[src/rtl/ahb_rr_grant_ctrl.sv]
`default_nettype none
// ============================================================================
// Module : ahb_rr_grant_ctrl
// Brief  : Round-robin AHB grant scheduler that only re-grants at burst/lock boundaries.
// Rev    : 1.0
// ============================================================================
module ahb_rr_grant_ctrl #(
  parameter int MASTER_NUM     = 4,
  parameter int MASTER_W       = $clog2(MASTER_NUM),
  parameter int DEFAULT_MASTER = MASTER_NUM - 1,
  parameter int MAX_INCR_BEATS = 16
) (
  input  logic                  hclk,
  input  logic                  hreset,
  input  logic [MASTER_NUM-1:0] m_busreq,
  input  logic [MASTER_NUM-1:0] m_hlock,
  input  logic                  hready,
  input  logic [1:0]            s_htrans,
  input  logic [2:0]            s_hburst,
  output logic [MASTER_NUM-1:0] hgrant,
  output logic [MASTER_W-1:0]   s_hmaster,
  output logic                  s_hmaster_lock
);

  localparam int CNT_W = 4;
  localparam int INC_W = $clog2(MAX_INCR_BEATS + 1);

  localparam logic [1:0]            c_trans_nonseq = 2'b10;
  localparam logic [1:0]            c_trans_seq    = 2'b11;
  localparam logic [2:0]            c_burst_single = 3'b000;
  localparam logic [2:0]            c_burst_incr   = 3'b001;
  localparam logic [MASTER_W-1:0]   c_default_idx  = MASTER_W'(DEFAULT_MASTER);
  localparam logic [MASTER_NUM-1:0] c_grant_one    = {{(MASTER_NUM-1){1'b0}}, 1'b1};
  localparam logic [INC_W-1:0]      c_incr_max     = INC_W'(MAX_INCR_BEATS);

  typedef enum logic [1:0] {
    ST_OWNED    = 2'd0,
    ST_HANDOVER = 2'd1,
    ST_BURST    = 2'd2,
    ST_LOCKED   = 2'd3
  } state_t;

  logic [MASTER_W-1:0]   grantee_q, grantee_d;
  logic [MASTER_W-1:0]   owner_q, owner_d;
  logic [MASTER_NUM-1:0] hgrant_q, hgrant_d;
  logic                  lock_q, lock_d;
  logic [CNT_W-1:0]      cnt_q, cnt_d;
  logic [INC_W-1:0]      incr_q, incr_d;

  logic [MASTER_W-1:0]   next_grantee;
  logic [CNT_W-1:0]      burst_cnt;
  logic                  is_nonseq, is_seq, rearb;
  state_t                state;

  assign hgrant         = hgrant_q;
  assign s_hmaster      = owner_q;
  assign s_hmaster_lock = lock_q;

  assign is_nonseq = (s_htrans == c_trans_nonseq);
  assign is_seq    = (s_htrans == c_trans_seq);

  // Remaining SEQ beats after the NONSEQ of a fixed-length burst.
  always_comb begin
    case (s_hburst)
      3'b010, 3'b011: burst_cnt = CNT_W'(3);
      3'b100, 3'b101: burst_cnt = CNT_W'(7);
      3'b110, 3'b111: burst_cnt = CNT_W'(15);
      default:        burst_cnt = '0;
    endcase
  end

  // Grantee itself is scanned last so a lone requester can be re-granted.
  always_comb begin
    logic                found;
    logic [MASTER_W-1:0] idx;
    next_grantee = c_default_idx;
    found        = 1'b0;
    idx          = '0;
    for (int i = 1; i <= MASTER_NUM; i++) begin
      idx = MASTER_W'((int'(grantee_q) + i) % MASTER_NUM);
      if (!found && m_busreq[idx]) begin
        next_grantee = idx;
        found        = 1'b1;
      end
    end
  end

  always_comb begin
    grantee_d = grantee_q;
    owner_d   = owner_q;
    lock_d    = lock_q;
    cnt_d     = cnt_q;
    incr_d    = incr_q;
    rearb     = 1'b0;
    state     = ST_OWNED;

    if (hready) begin
      owner_d = grantee_q;
      lock_d  = m_hlock[grantee_q];

      if (owner_q == grantee_q) begin
        if (is_nonseq)
          cnt_d = burst_cnt;
        else if (is_seq && cnt_q != '0)
          cnt_d = cnt_q - 1'b1;
        if ((is_nonseq || is_seq) && s_hburst == c_burst_incr && incr_q != c_incr_max)
          incr_d = incr_q + 1'b1;
      end

      // Classification uses the post-beat count so the last burst beat is seen on time.
      if (owner_q != grantee_q)
        state = ST_HANDOVER;
      else if (lock_q || m_hlock[grantee_q])
        state = ST_LOCKED;
      else if (cnt_d != '0)
        state = ST_BURST;
      else
        state = ST_OWNED;

      case (state)
        ST_HANDOVER: rearb = 1'b0;
        ST_LOCKED:   rearb = !m_hlock[grantee_q] && (cnt_d <= CNT_W'(1));
        ST_BURST:    rearb = (cnt_d == CNT_W'(1));
        default:     rearb = !m_busreq[grantee_q]
                             || (is_nonseq && s_hburst == c_burst_single)
                             || (incr_d == c_incr_max);
      endcase

      if (rearb) begin
        grantee_d = next_grantee;
        cnt_d     = '0;
        incr_d    = '0;
      end
    end

    hgrant_d = c_grant_one << grantee_d;
  end

  always_ff @(posedge hclk or negedge hreset) begin
    if (!hreset) begin
      grantee_q <= c_default_idx;
      owner_q   <= c_default_idx;
      hgrant_q  <= c_grant_one << DEFAULT_MASTER;
      lock_q    <= 1'b0;
      cnt_q     <= '0;
      incr_q    <= '0;
    end else begin
      grantee_q <= grantee_d;
      owner_q   <= owner_d;
      hgrant_q  <= hgrant_d;
      lock_q    <= lock_d;
      cnt_q     <= cnt_d;
      incr_q    <= incr_d;
    end
  end

endmodule
`default_nettype wire

[config.mk]
export PLATFORM = ihp-sg13g2
export DESIGN_NAME = ahb_rr_grant_ctrl
export DESIGN_NICKNAME = d
export VERILOG_FILES = /design/src/rtl/ahb_rr_grant_ctrl.sv
export SDC_FILE = /design/constraint.sdc
export NUM_CORES = 1
export LEC_CHECK = 0
export BUFFER_PORTS_ARGS = -buffer_cell sg13g2_buf_2
export CORE_MARGIN = 20
export CORE_UTILIZATION = 35
export CTS_CLUSTER_SIZE = 4
export DETAILED_ROUTE_END_ITERATION = 7
export HOLD_SLACK_MARGIN = 0.06
export PLACE_DENSITY = 0.53
export SKIP_LAST_GASP = 1
export SYNTH_ARGS = -nofsm -noshare
export SYNTH_HDL_FRONTEND = slang
export SYNTH_SLANG_ARGS = --single-unit
[constraint.sdc]
create_clock -name hclk -period 3.43 [get_ports hclk]
set_clock_uncertainty 0.2 [all_clocks]
set_input_delay 0.5145 -clock hclk [delete_from_list [all_inputs] [get_ports hclk]]
set_output_delay 0.5145 -clock hclk [all_outputs]
set_load 0.01 [all_outputs]
==> impl_metrics.py, run 1 <==
metrics = {
    "drt": {
        "drcViolationCount": 0,
        "drt_iter0_drc": 43,
        "vias": 1174,
        "ant_nets": 0,
        "dr.pass1.iters": 4,
        "via_per_inst": 6.38,
        "totalWireLength_um": 4400,
        "wl_per_cell_um": 23.9,
    },
    "place": {
        "place_area_um2": 2470,
        "dp.cells": 177,
        "gpl.final_weighted_congestion": 0.506,
        "hpwlAfterDp_um": 3530,
        "port_buffers": 22,
    },
    "floorplan": {
        "rows": 20,
        "die_area_um2": 14500,
        "die_w_um": 121,
        "pin_count": 23,
        "die_y_um": 121,
        "initial_core_util_pct": 37.4,
        "core_um2": 6060,
        "tap_cells": 0,
    },
    "min_path": {
        "min_from": "incr_q[4]",
        "min_path_type": "register to register",
    },
    "global_routing": {
        "grt_pass1_wl_um": 7080,
        "grt_max_degree": 9,
        "grt_use_total_pct": 4.33,
        "grt_pass1_vias": 1176,
        "antenna_found_initial": 0,
        "grt_overflow": 0,
    },
    "setup_path": {
        "crit_required_ps": 3300,
        "critPathArrivalTime_ps": 1850,
        "path_class": "register to register",
        "crit_fanout": 7,
        "r2r_start": "grantee_q[0]",
        "crit_start": "grantee_q[0]",
        "worstSetupStartpointType": "register",
        "cp-end-kind": "register",
    },
    "synth": {
        "synthTopCellsByArea": "dfrbpq_1, mux2_1, nor2_1",
        "synth-seq-area-share_pct": 38.9,
        "synthSimpleGateAreaFrac_pct": 28.9,
        "yosys_warnings": 1,
        "syn_area_um2": 2270,
        "synth_ff_type": "dfrbpq_1",
        "ys_ff_latch": 18,
        "syn-num-nets": 169,
        "yosys.area_share.xor_xnor_pct": 1.28,
        "synthCells": 153,
        "synth_mux_area_share_pct": 11.4,
        "synth.most_common_cell": "nor2_1",
        "yosysTopAreaCell": "dfrbpq_1",
        "synth_comb_area_leader": "simple AND/OR/NAND/NOR gates",
        "yosys-top-cells-count": "nor2_1, dfrbpq_1, inv_1, nor3_1, o21ai_1",
        "synth_compound_area_share_pct": 14.2,
        "synth.avg_cell_area_um2": 14.8,
        "synth.distinct_cells": 27,
        "synth_top_area_share_pct": 38.9,
    },
    "clock_tree": {
        "clock_path_buffers": 2,
        "cts_buffers": 5,
        "htreeDepth": 2,
        "clk_latency_ps": 180,
        "cts_sinks": 18,
        "cts_tree": "done",
        "cts_resized": 0,
        "cts-root-buf": "buf_4",
        "clkTransAtPathRegs_ps": 40,
        "ctsHoldBuffers": 0,
        "postCtsSetupRepairBufs": 0,
    },
    "finish": {
        "final_cell_area_um2": 2550,
        "syn_to_final_growth_pct": 12.4,
        "regArea_um2": 882,
        "fin_cells": 184,
        "multiInputGateArea_um2": 1260,
        "nets": 200,
        "antenna_cells": 0,
        "n_fill_cell": 387,
        "drive_gt1_share_pct": 15.8,
    },
    "power_and_ir_drop": {
        "p_per_area_nw_per_um2": 310,
        "net-switching-power_w": 0.000231,
        "power.share.clock_pct": 13.0,
        "comb_power_share_pct": 34.0,
        "ir_drop_uv": 3080,
        "p_sw_share_pct": 29.2,
        "p_int_w": 0.000559,
        "pwr-share-seq_pct": 53.0,
        "finalPower_w": 0.000790,
        "p_leak_nw": 228,
    },
    "timing": {
        "fmax_mhz": 505,
        "whs_ps": 120,
        "setup-violations-final": 0,
        "fin_tns_setup_ps": 0,
        "slew_viol_final": 0,
        "slew_headroom_pct": 86.2,
        "period_minus_slack_ps": 1980,
        "tightestPinTransition_ps": 346,
        "rsz0062_at_grt": "no",
        "drv_fanout": 0,
        "finalCritPeriodShare_pct": 57.7,
        "hold_viol_final": 0,
    },
    "run_status": {
        "status": "complete, no violations",
    },
    "job": {
        "max_cap_viol_count": 0,
    },
}
## registers in the layout, summed over array words and instances (netlist names)
register and flops:
hgrant 4, s_hmaster_lock 1, s_hmaster 2, grantee_q 2, cnt_q 4, incr_q 5
## cell type report
class | instances | area share [%]
multi-input cells | 117 | 49.5
flip-flops and latches | 18 | 34.6
repair buffers | 29 | 9.82
clock buffers | 5 | 2.85
inverters | 13 | 2.78
clock inverters | 2 | 0.427
## final timing paths
path	depth (start not counted)	end	slack [ps]
setup reg to reg	7	hgrant[0]	1450
hold reg to reg	1	incr_q[4]	120
max in group asynchronous	3	cnt_q[0]	2170
hold / removal	1	incr_q[4]	120
min in group asynchronous	1	incr_q[0]	320
setup / recovery	7	hgrant[0]	1450
## layout by cell type (no fill, tap or decap), types with 2 or more instances in the layout
master | synthesis | final
buf_2 | 0 | 22
nor2_1 | 20 | 20
dfrbpq_1 | 18 | 18
inv_1 | 13 | 15
nor3_1 | 13 | 13
o21ai_1 | 13 | 13
mux2_1 | 10 | 10
nand2_1 | 9 | 9
nor4_1 | 7 | 7
buf_1 | 4 | 7
a21o_1 | 6 | 6
a21oi_1 | 6 | 6
buf_4 | 0 | 5
nor2b_1 | 4 | 4
nand3_1 | 4 | 4
a22oi_1 | 4 | 4
and4_1 | 3 | 3
xor2_1 | 2 | 2
or3_1 | 2 | 2
nand2b_1 | 2 | 2
a221oi_1 | 2 | 2
mux4_1 | 2 | 2
nand4_1 | 2 | 2
and2_1 | 2 | 2
## power groups by stage
stage          Combinational (W)  Clock, W  Sequential (W)
5_1_grt                 0.000301  0.000115        0.000427
3_5_place_dp            0.000269         0        0.000425
4_1_cts                 0.000270  0.000106        0.000421
2_1_floorplan           0.000212         0        0.000406
3_3_place_gp            0.000267         0        0.000424
6_report                0.000268  0.000103        0.000419
## metrics by stage
stage	utilization, %	setup slack [ps]
2_1_floorplan	-	1590
3_3_place_gp	40.7	1380
3_5_place_dp	40.7	1340
4_1_cts	42.1	1410
5_1_grt	42.1	1250
6_report	42.1	1450
## kinds of logic (layout without fill, tap and decap cells)
family          count (synthesis)  after routing
xor+xnor                        2              2
mux                            12             12
buf+inv                        18             49
compound gates                 31             31
simple gates                   72             72
flops                          18             18
## critical path, stage by stage, from the launching register on
cell	delay, ps
dfrbpq_1	310
xor2_1	200
or3_1	220
a221oi_1	220
nand3_1	190
nor3_2	190
nand2_2	170
mux2_1	160
## per-layer routing
metal,up-vias,GRT usage [%],wire length [um]
Metal1,629,-,-
Metal2,529,11.6,2460
Metal3,16,6.15,1860
Metal4,0,0.267,85
Metal5,-,0,0
Power figures use the tool's default switching activity.
==> run 2, diff against run 1 <==
--- a/config.mk
+++ b/config.mk
@@ -5,13 +5,14 @@
 export SDC_FILE = /design/constraint.sdc
 export NUM_CORES = 1
 export LEC_CHECK = 0
+export ABC_AREA = 1
 export BUFFER_PORTS_ARGS = -buffer_cell sg13g2_buf_2
 export CORE_MARGIN = 20
 export CORE_UTILIZATION = 35
 export CTS_CLUSTER_SIZE = 4
 export DETAILED_ROUTE_END_ITERATION = 7
 export HOLD_SLACK_MARGIN = 0.06
-export PLACE_DENSITY = 0.53
+export PLACE_DENSITY = 0.55
 export SKIP_LAST_GASP = 1
 export SYNTH_ARGS = -nofsm -noshare
 export SYNTH_HDL_FRONTEND = slang
==> constraint.sdc (replaced) <==
create_clock -name hclk -period 1.6 [get_ports hclk]
set_clock_uncertainty 0.2 [all_clocks]
set_input_delay 0.24 -clock hclk [delete_from_list [all_inputs] [get_ports hclk]]
set_output_delay 0.24 -clock hclk [all_outputs]
set_load 0.01 [all_outputs]
==> run 2 against run 1 <==
The flow now finishes with violations (negative setup slack). Design area grew 16%. Total power grew to 2.8 times the previous value. Highest routed layer unchanged. Largest power group is now combinational cells. Critical path depth grew 7. Global-route usage grew 0.46 points. Wire length grew 9.3%. Die area grew 0.58%. Synthesized cell count grew 18%. Sequential cell count is the same. Hold slack lost 43 ps.
==> impl_metrics.py, run 2 <==
metrics = {
    "run_status": {
        "status": "finished with violations",
        "violations": "negative setup slack",
    },
    "drt": {
        "wirelength_metal2_um": 2790,
        "dr.pass1.iters": 4,
        "vias": 1359,
        "route.metal4.wl_um": 117,
        "wl_metal3_um": 1900,
        "via_per_inst": 5.23,
        "drt_iter0_drc": 34,
        "wl_per_cell_um": 18.5,
        "ant_nets": 0,
        "drcViolationCount": 0,
        "totalWireLength_um": 4810,
    },
    "timing": {
        "slew_viol_final": 0,
        "setup-violations-final": 8,
        "finalCritPeriodShare_pct": 107,
        "hold_viol_final": 0,
        "period_minus_slack_ps": 1710,
        "fmax_mhz": 584,
        "drv_fanout": 0,
        "tightestPinTransition_ps": 218,
        "setup_ws_ps": -112,
        "slew_headroom_pct": 91.3,
        "rsz0062_at_grt": "yes",
    },
    "power_and_ir_drop": {
        "p_leak_nw": 207,
        "p_per_area_nw_per_um2": 744,
        "net-switching-power_w": 0.000779,
        "power.share.clock_pct": 10.4,
        "p_int_w": 0.00143,
        "p_sw_share_pct": 35.3,
        "comb_power_share_pct": 47.9,
        "ir_drop_uv": 6330,
        "pwr-share-seq_pct": 41.7,
    },
    "global_routing": {
        "grt_pass1_vias": 1314,
        "grt_max_degree": 9,
        "antenna_found_initial": 0,
        "grt_overflow": 0,
        "grt_use_total_pct": 4.79,
        "grt_pass1_wl_um": 7690,
    },
    "place": {
        "port_buffers": 22,
        "hpwlAfterDp_um": 3850,
        "dp.cells": 244,
        "place_area_um2": 2750,
        "gpl.final_weighted_congestion": 0.474,
    },
    "synth": {
        "ys_ff_latch": 18,
        "synth_top_area_share_pct": 38.5,
        "synth_ff_type": "dfrbpq_1",
        "yosys-top-cells-count": "nand2_1, inv_1, o21ai_1",
        "synthCells": 181,
        "synth.avg_cell_area_um2": 12.6,
        "synth.most_common_cell": "nand2_1",
        "synthTopCellsByArea": "dfrbpq_1, nand2_1, o21ai_1",
        "syn-num-nets": 197,
        "synth.distinct_cells": 20,
        "yosys_warnings": 1,
        "synth-seq-area-share_pct": 38.5,
        "yosysTopAreaCell": "dfrbpq_1",
        "syn_area_um2": 2290,
    },
    "clock_tree": {
        "clk_latency_ps": 190,
        "cts-root-buf": "buf_4",
        "clock_path_buffers": 2,
        "cts_tree": "done",
        "htreeDepth": 2,
        "cts_sinks": 18,
        "clkTransAtPathRegs_ps": 40,
        "cts_buffers": 5,
    },
    "setup_path": {
        "path_class": "register to register",
        "cp-end-kind": "register",
        "ff2ff_path_depth": 14,
        "r2r_slack_ps": -110,
        "crit_start": "s_hmaster[0]",
        "crit_required_ps": 1470,
        "reg2reg_to": "hgrant[3]",
        "crit_fanout": 4,
        "endpoint": "hgrant[3]",
        "critPathArrivalTime_ps": 1580,
        "r2r_start": "s_hmaster[0]",
        "worstSetupStartpointType": "register",
    },
    "floorplan": {
        "pin_count": 23,
        "die_y_um": 121,
        "tap_cells": 0,
        "initial_core_util_pct": 37.5,
        "rows": 20,
        "core_um2": 6100,
        "die_w_um": 121,
        "die_area_um2": 14600,
    },
    "min_path": {
        "min_path_type": "input pin to register",
        "min_from": "hready",
    },
    "finish": {
        "nets": 275,
        "final_common_cell": "buf_1",
        "regMostFlops": "incr_q",
        "drive_gt1_share_pct": 21.2,
        "syn_to_final_growth_pct": 29.7,
        "largest_reg_flops": 5,
        "antenna_cells": 0,
        "final_cell_area_um2": 2970,
        "mostFrequentLayoutCells": "buf_1, nand2_1, inv_1, buf_2, o21ai_1",
        "n_fill_cell": 391,
        "fin_cells": 260,
    },
    "job": {
        "max_cap_viol_count": 0,
    },
}
run 2: cell types whose count changed after synthesis, sizes merged, moves of 3 or more:
cell	previous run	this run
inv	13	28
o21ai	13	25
nor2	20	16
and4	3	0
nand3	4	9
nand4	2	6
nor3	14	3
mux2	10	0
a22oi	4	1
a21o	6	0
xnor2	0	7
nand2	10	45
nor4	7	3
run 2: routing by layer:
metal   global-route usage, %  share of wire (%)  vias to the layer above
Metal4                      0                2.4                        0
Metal2                   12.6                 58                      583
Metal1                      -                  -                      754
Metal5                      0                  0                        -
Metal3                   7.21                 40                       22
run 2: repair_timing:
action / CTS / global route
pin swaps: 1 / 11
endpoints found under the hold margin: 0 / 4
setup endpoints to repair: 12 / 12
setup buffers: 3 / 4
hold buffers: 0 / 1
resized for setup: 2 / 11
run 2: kinds of logic after synthesis:
family                    share of synthesized area (%)
AOI/OAI and AO/OA                                  13.2
xor gates and xnor gates                           4.44
buffers and inverters                              10.9
DFF                                                38.5
and+or+nand+nor                                    32.9
run 2: per-stage QoR:
stage | utilization [%] | hold WS, ps | worst slack [ps] | total power, W | TNS (ps)
floorplan | - | 100 | -45.4 | 0.00157 | -152
global placement | 45.1 | 116 | -134 | 0.00187 | -959
detailed placement | 45.1 | 122 | -216 | 0.00190 | -1600
CTS | 47.4 | 63.2 | -106 | 0.00216 | -595
global route | 48.7 | 80.1 | -255 | 0.00238 | -2250
finish | 48.7 | 77.5 | -112 | 0.00221 | -539
run 2: cell type report:
cell class	count	area (um^2)	area share (%)
sequential	18	887	29.9
multi-input combinational	129	1190	40.1
clock buffer	6	79.8	2.69
clock inverter	2	10.9	0.367
inverter	28	154	5.20
timing repair buffer	77	646	21.8
run 2: power by group through the flow:
stage / clock network [W] / registers (W) / logic (W)
floorplan: 0 / 0.000916 / 0.000649
global placement: 0 / 0.000922 / 0.000950
detailed placement: 0 / 0.000922 / 0.000974
CTS: 0.000242 / 0.000918 / 0.000996
global route: 0.000259 / 0.000930 / 0.00119
finish: 0.000230 / 0.000920 / 0.00106
run 2: worst min-delay path by stage:
stage / to / slack (ps) / depth (start not counted)
after floorplan: cnt_q[2] / 100 / 2
after global placement: s_hmaster_lock / 120 / 2
after detailed placement: s_hmaster_lock / 120 / 2
after CTS: incr_q[0] / 60 / 1
after global routing: incr_q[3] / 80 / 3
final: incr_q[4] / 80 / 3
run 2: critical path: stages (launching register included):
cell      delay, ps
dfrbpq_1        190
xnor2_1         120
nand2_2         100
nor3_2          120
buf_2           110
xnor2_1          70
nor2_1           70
nand2_1          70
nor2_2           60
nand2_2          60
nand2_2          40
buf_2            90
nand4_1         140
nand2_2          90
nand2_1          60
==> run 3, diff against run 2 <==
--- a/config.mk
+++ b/config.mk
@@ -7,6 +7,7 @@
 export LEC_CHECK = 0
 export ABC_AREA = 1
 export BUFFER_PORTS_ARGS = -buffer_cell sg13g2_buf_2
+export CORE_ASPECT_RATIO = 0.7
 export CORE_MARGIN = 20
 export CORE_UTILIZATION = 35
 export CTS_CLUSTER_SIZE = 4
==> run 3 against run 2 <==
The flow still finishes with violations (negative setup slack). Design area decreased by 1.7%. Sequential share of layout area increased by 0.52 points. Setup slack got worse by 5.4 ps. Non-clock buffer count decreased by 2. Critical path depth decreased by 1. Count of clock-buffer cells in the layout unchanged. Final cell count decreased by 0.77%. Sequential cell count unchanged. Critical path type unchanged. Critical endpoint is now hgrant[2].
==> impl_metrics.py, run 3 (same netlist as run 2, synthesis figures left out) <==
metrics = {
    "drt": {
        "dr.pass1.iters": 4,
        "ant_nets": 0,
        "route.metal4.wl_um": 126,
        "wl_per_cell_um": 18.5,
        "wl_metal3_um": 2040,
        "drcViolationCount": 0,
        "totalWireLength_um": 4770,
        "wirelength_metal2_um": 2600,
        "via_per_inst": 5.28,
        "drt_iter0_drc": 64,
        "vias": 1361,
    },
    "setup_path": {
        "max_stage_delay_ps": 200,
        "cp-end-kind": "register",
        "crit_required_ps": 1470,
        "path_class": "register to register",
        "crit_chain": "xnor2_1, nand2_2, nor3_2, nand3_1, nand2_1, nand2_1, nor2_2, nand2_2, nand2_2, nand3_1, nand2_1, nand2_2, nor2_2",
        "r2r_start": "grantee_q[1]",
        "worstSetupStartpointType": "register",
        "slowest_stage": "dfrbpq_2",
        "crit_buf_inv": 0,
        "critPathArrivalTime_ps": 1590,
        "cp_common_cell": "nand2_2",
        "crit_family": "simple AND/OR/NAND/NOR gates",
        "crit_fanout": 4,
        "crit_start": "grantee_q[1]",
    },
    "min_path": {
        "min_path_type": "input pin to asynchronous set/reset pin",
    },
    "place": {
        "place_area_um2": 2750,
        "gpl.final_weighted_congestion": 0.471,
        "preCtsSetupSlack_ps": -172,
        "hpwlAfterDp_um": 3940,
        "port_buffers": 22,
    },
    "global_routing": {
        "grt_overflow": 0,
        "grt_pass1_wl_um": 7840,
        "grt_max_degree": 9,
        "antenna_found_initial": 0,
        "grt_use_total_pct": 4.85,
        "gr-max-usage-layer": "Metal2",
        "grt_pass1_vias": 1375,
        "use_metal3_pct": 7.49,
        "grtUsagemetal2_pct": 12.5,
        "use_metal4_pct": 0,
    },
    "timing": {
        "rsz0062_at_grt": "yes",
        "finalCritPeriodShare_pct": 107,
        "hold_viol_final": 0,
        "drv_fanout": 0,
        "period_minus_slack_ps": 1720,
        "fmax_mhz": 582,
        "slew_headroom_pct": 91.2,
        "setup_ws_ps": -118,
        "slew_viol_final": 0,
        "tightestPinTransition_ps": 222,
        "setup-violations-final": 12,
    },
    "power_and_ir_drop": {
        "p_sw_share_pct": 35.5,
        "p_per_area_nw_per_um2": 752,
        "ir_drop_uv": 11600,
        "net-switching-power_w": 0.000778,
        "comb_power_share_pct": 47.4,
        "p_leak_nw": 211,
        "p_int_w": 0.00141,
        "pwr-share-seq_pct": 42.0,
        "power.share.clock_pct": 10.6,
    },
    "finish": {
        "drive_gt1_share_pct": 19.0,
        "mostFrequentLayoutCells": "buf_1, nand2_1, inv_1, buf_2, o21ai_1",
        "regMostFlops": "incr_q",
        "antenna_cells": 0,
        "syn_to_final_growth_pct": 27.4,
        "final_common_cell": "buf_1",
        "largest_reg_flops": 5,
        "nets": 273,
        "final_cell_area_um2": 2920,
    },
    "clock_tree": {
        "cts_tree": "done",
        "clock_path_buffers": 2,
        "cts-root-buf": "buf_4",
        "cts_sinks": 18,
        "clkTransAtPathRegs_ps": 40,
        "clk_latency_ps": 190,
        "cts_buffers": 5,
        "htreeDepth": 2,
    },
    "run_status": {
        "status": "finished with violations",
        "violations": "negative setup slack",
    },
    "floorplan": {
        "die_w_um": 137,
        "pin_count": 23,
        "rows": 17,
        "die_area_um2": 14700,
        "core_um2": 6170,
        "tap_cells": 0,
        "initial_core_util_pct": 37.1,
        "die_y_um": 108,
    },
    "job": {
        "max_cap_viol_count": 0,
    },
}
==> run 3: worst paths after layout <==
| path | endpoint | slack, ps | cells after the start |
|---|---|---|---|
| worst max-delay path | hgrant[2] | -120 | 13 |
| worst min-delay path | incr_q[0] | 70 | 1 |
| worst max register to register | hgrant[2] | -120 | 13 |
| worst min register to register | s_hmaster_lock | 130 | 2 |
| max in group asynchronous | cnt_q[1] | 840 | 2 |
| min in group hclk | s_hmaster_lock | 130 | 2 |
==> run 3: worst register-to-register path: cells and delay by family (launching register included) <==
family | cells | stage delay, ps
simple gates | 12 | 1100
xor+xnor | 1 | 100
flops | 1 | 200
==> run 3: cell type report <==
| class | instances | area (um^2) |
|---|---|---|
| fillers | 399 | 3250 |
| multi-input cells | 129 | 1180 |
| flip-flops and latches | 18 | 887 |
| clock buffers | 6 | 79.8 |
| repair buffers | 75 | 608 |
| inverters | 28 | 152 |
| clock inverters | 2 | 10.9 |
==> run 3: repair_timing <==
| item | in CTS | in global routing |
|---|---|---|
| gates resized for setup | 4 | 6 |
| pin swaps | 1 | 8 |
| setup endpoints to repair | 12 | 12 |
| setup buffers | 3 | 1 |
| endpoints found under the hold margin | 1 | 0 |
| hold buffers | 1 | 0 |
| cloned | 0 | 0 |
==> run 3: metal layers <==
layer,part of all wire (%),vias up
Metal1,-,753
Metal2,54,578
Metal3,43,30
Metal4,2.6,0
Metal5,0,-
==> run 3: stage by stage <==
stage	setup TNS (ps)	power, W	util [%]	instances	hold slack (ps)
floorplan	-152	0.00157	-	181	100
global placement	-1080	0.00188	44.6	245	115
finish	-732	0.00219	47.3	258	70.1
detailed placement	-1620	0.00191	44.6	245	116
global route	-2100	0.00237	47.3	258	64.5
CTS	-304	0.00217	46.9	257	66.1
==> run 3: power groups by stage <==
stage	clock (W)	sequential [W]	combinational (W)
after floorplan	0	0.000916	0.000649
final	0.000233	0.000920	0.00104
after CTS	0.000241	0.000920	0.00101
after global routing	0.000262	0.000931	0.00118
after global placement	0	0.000923	0.000957
after detailed placement	0	0.000923	0.000988
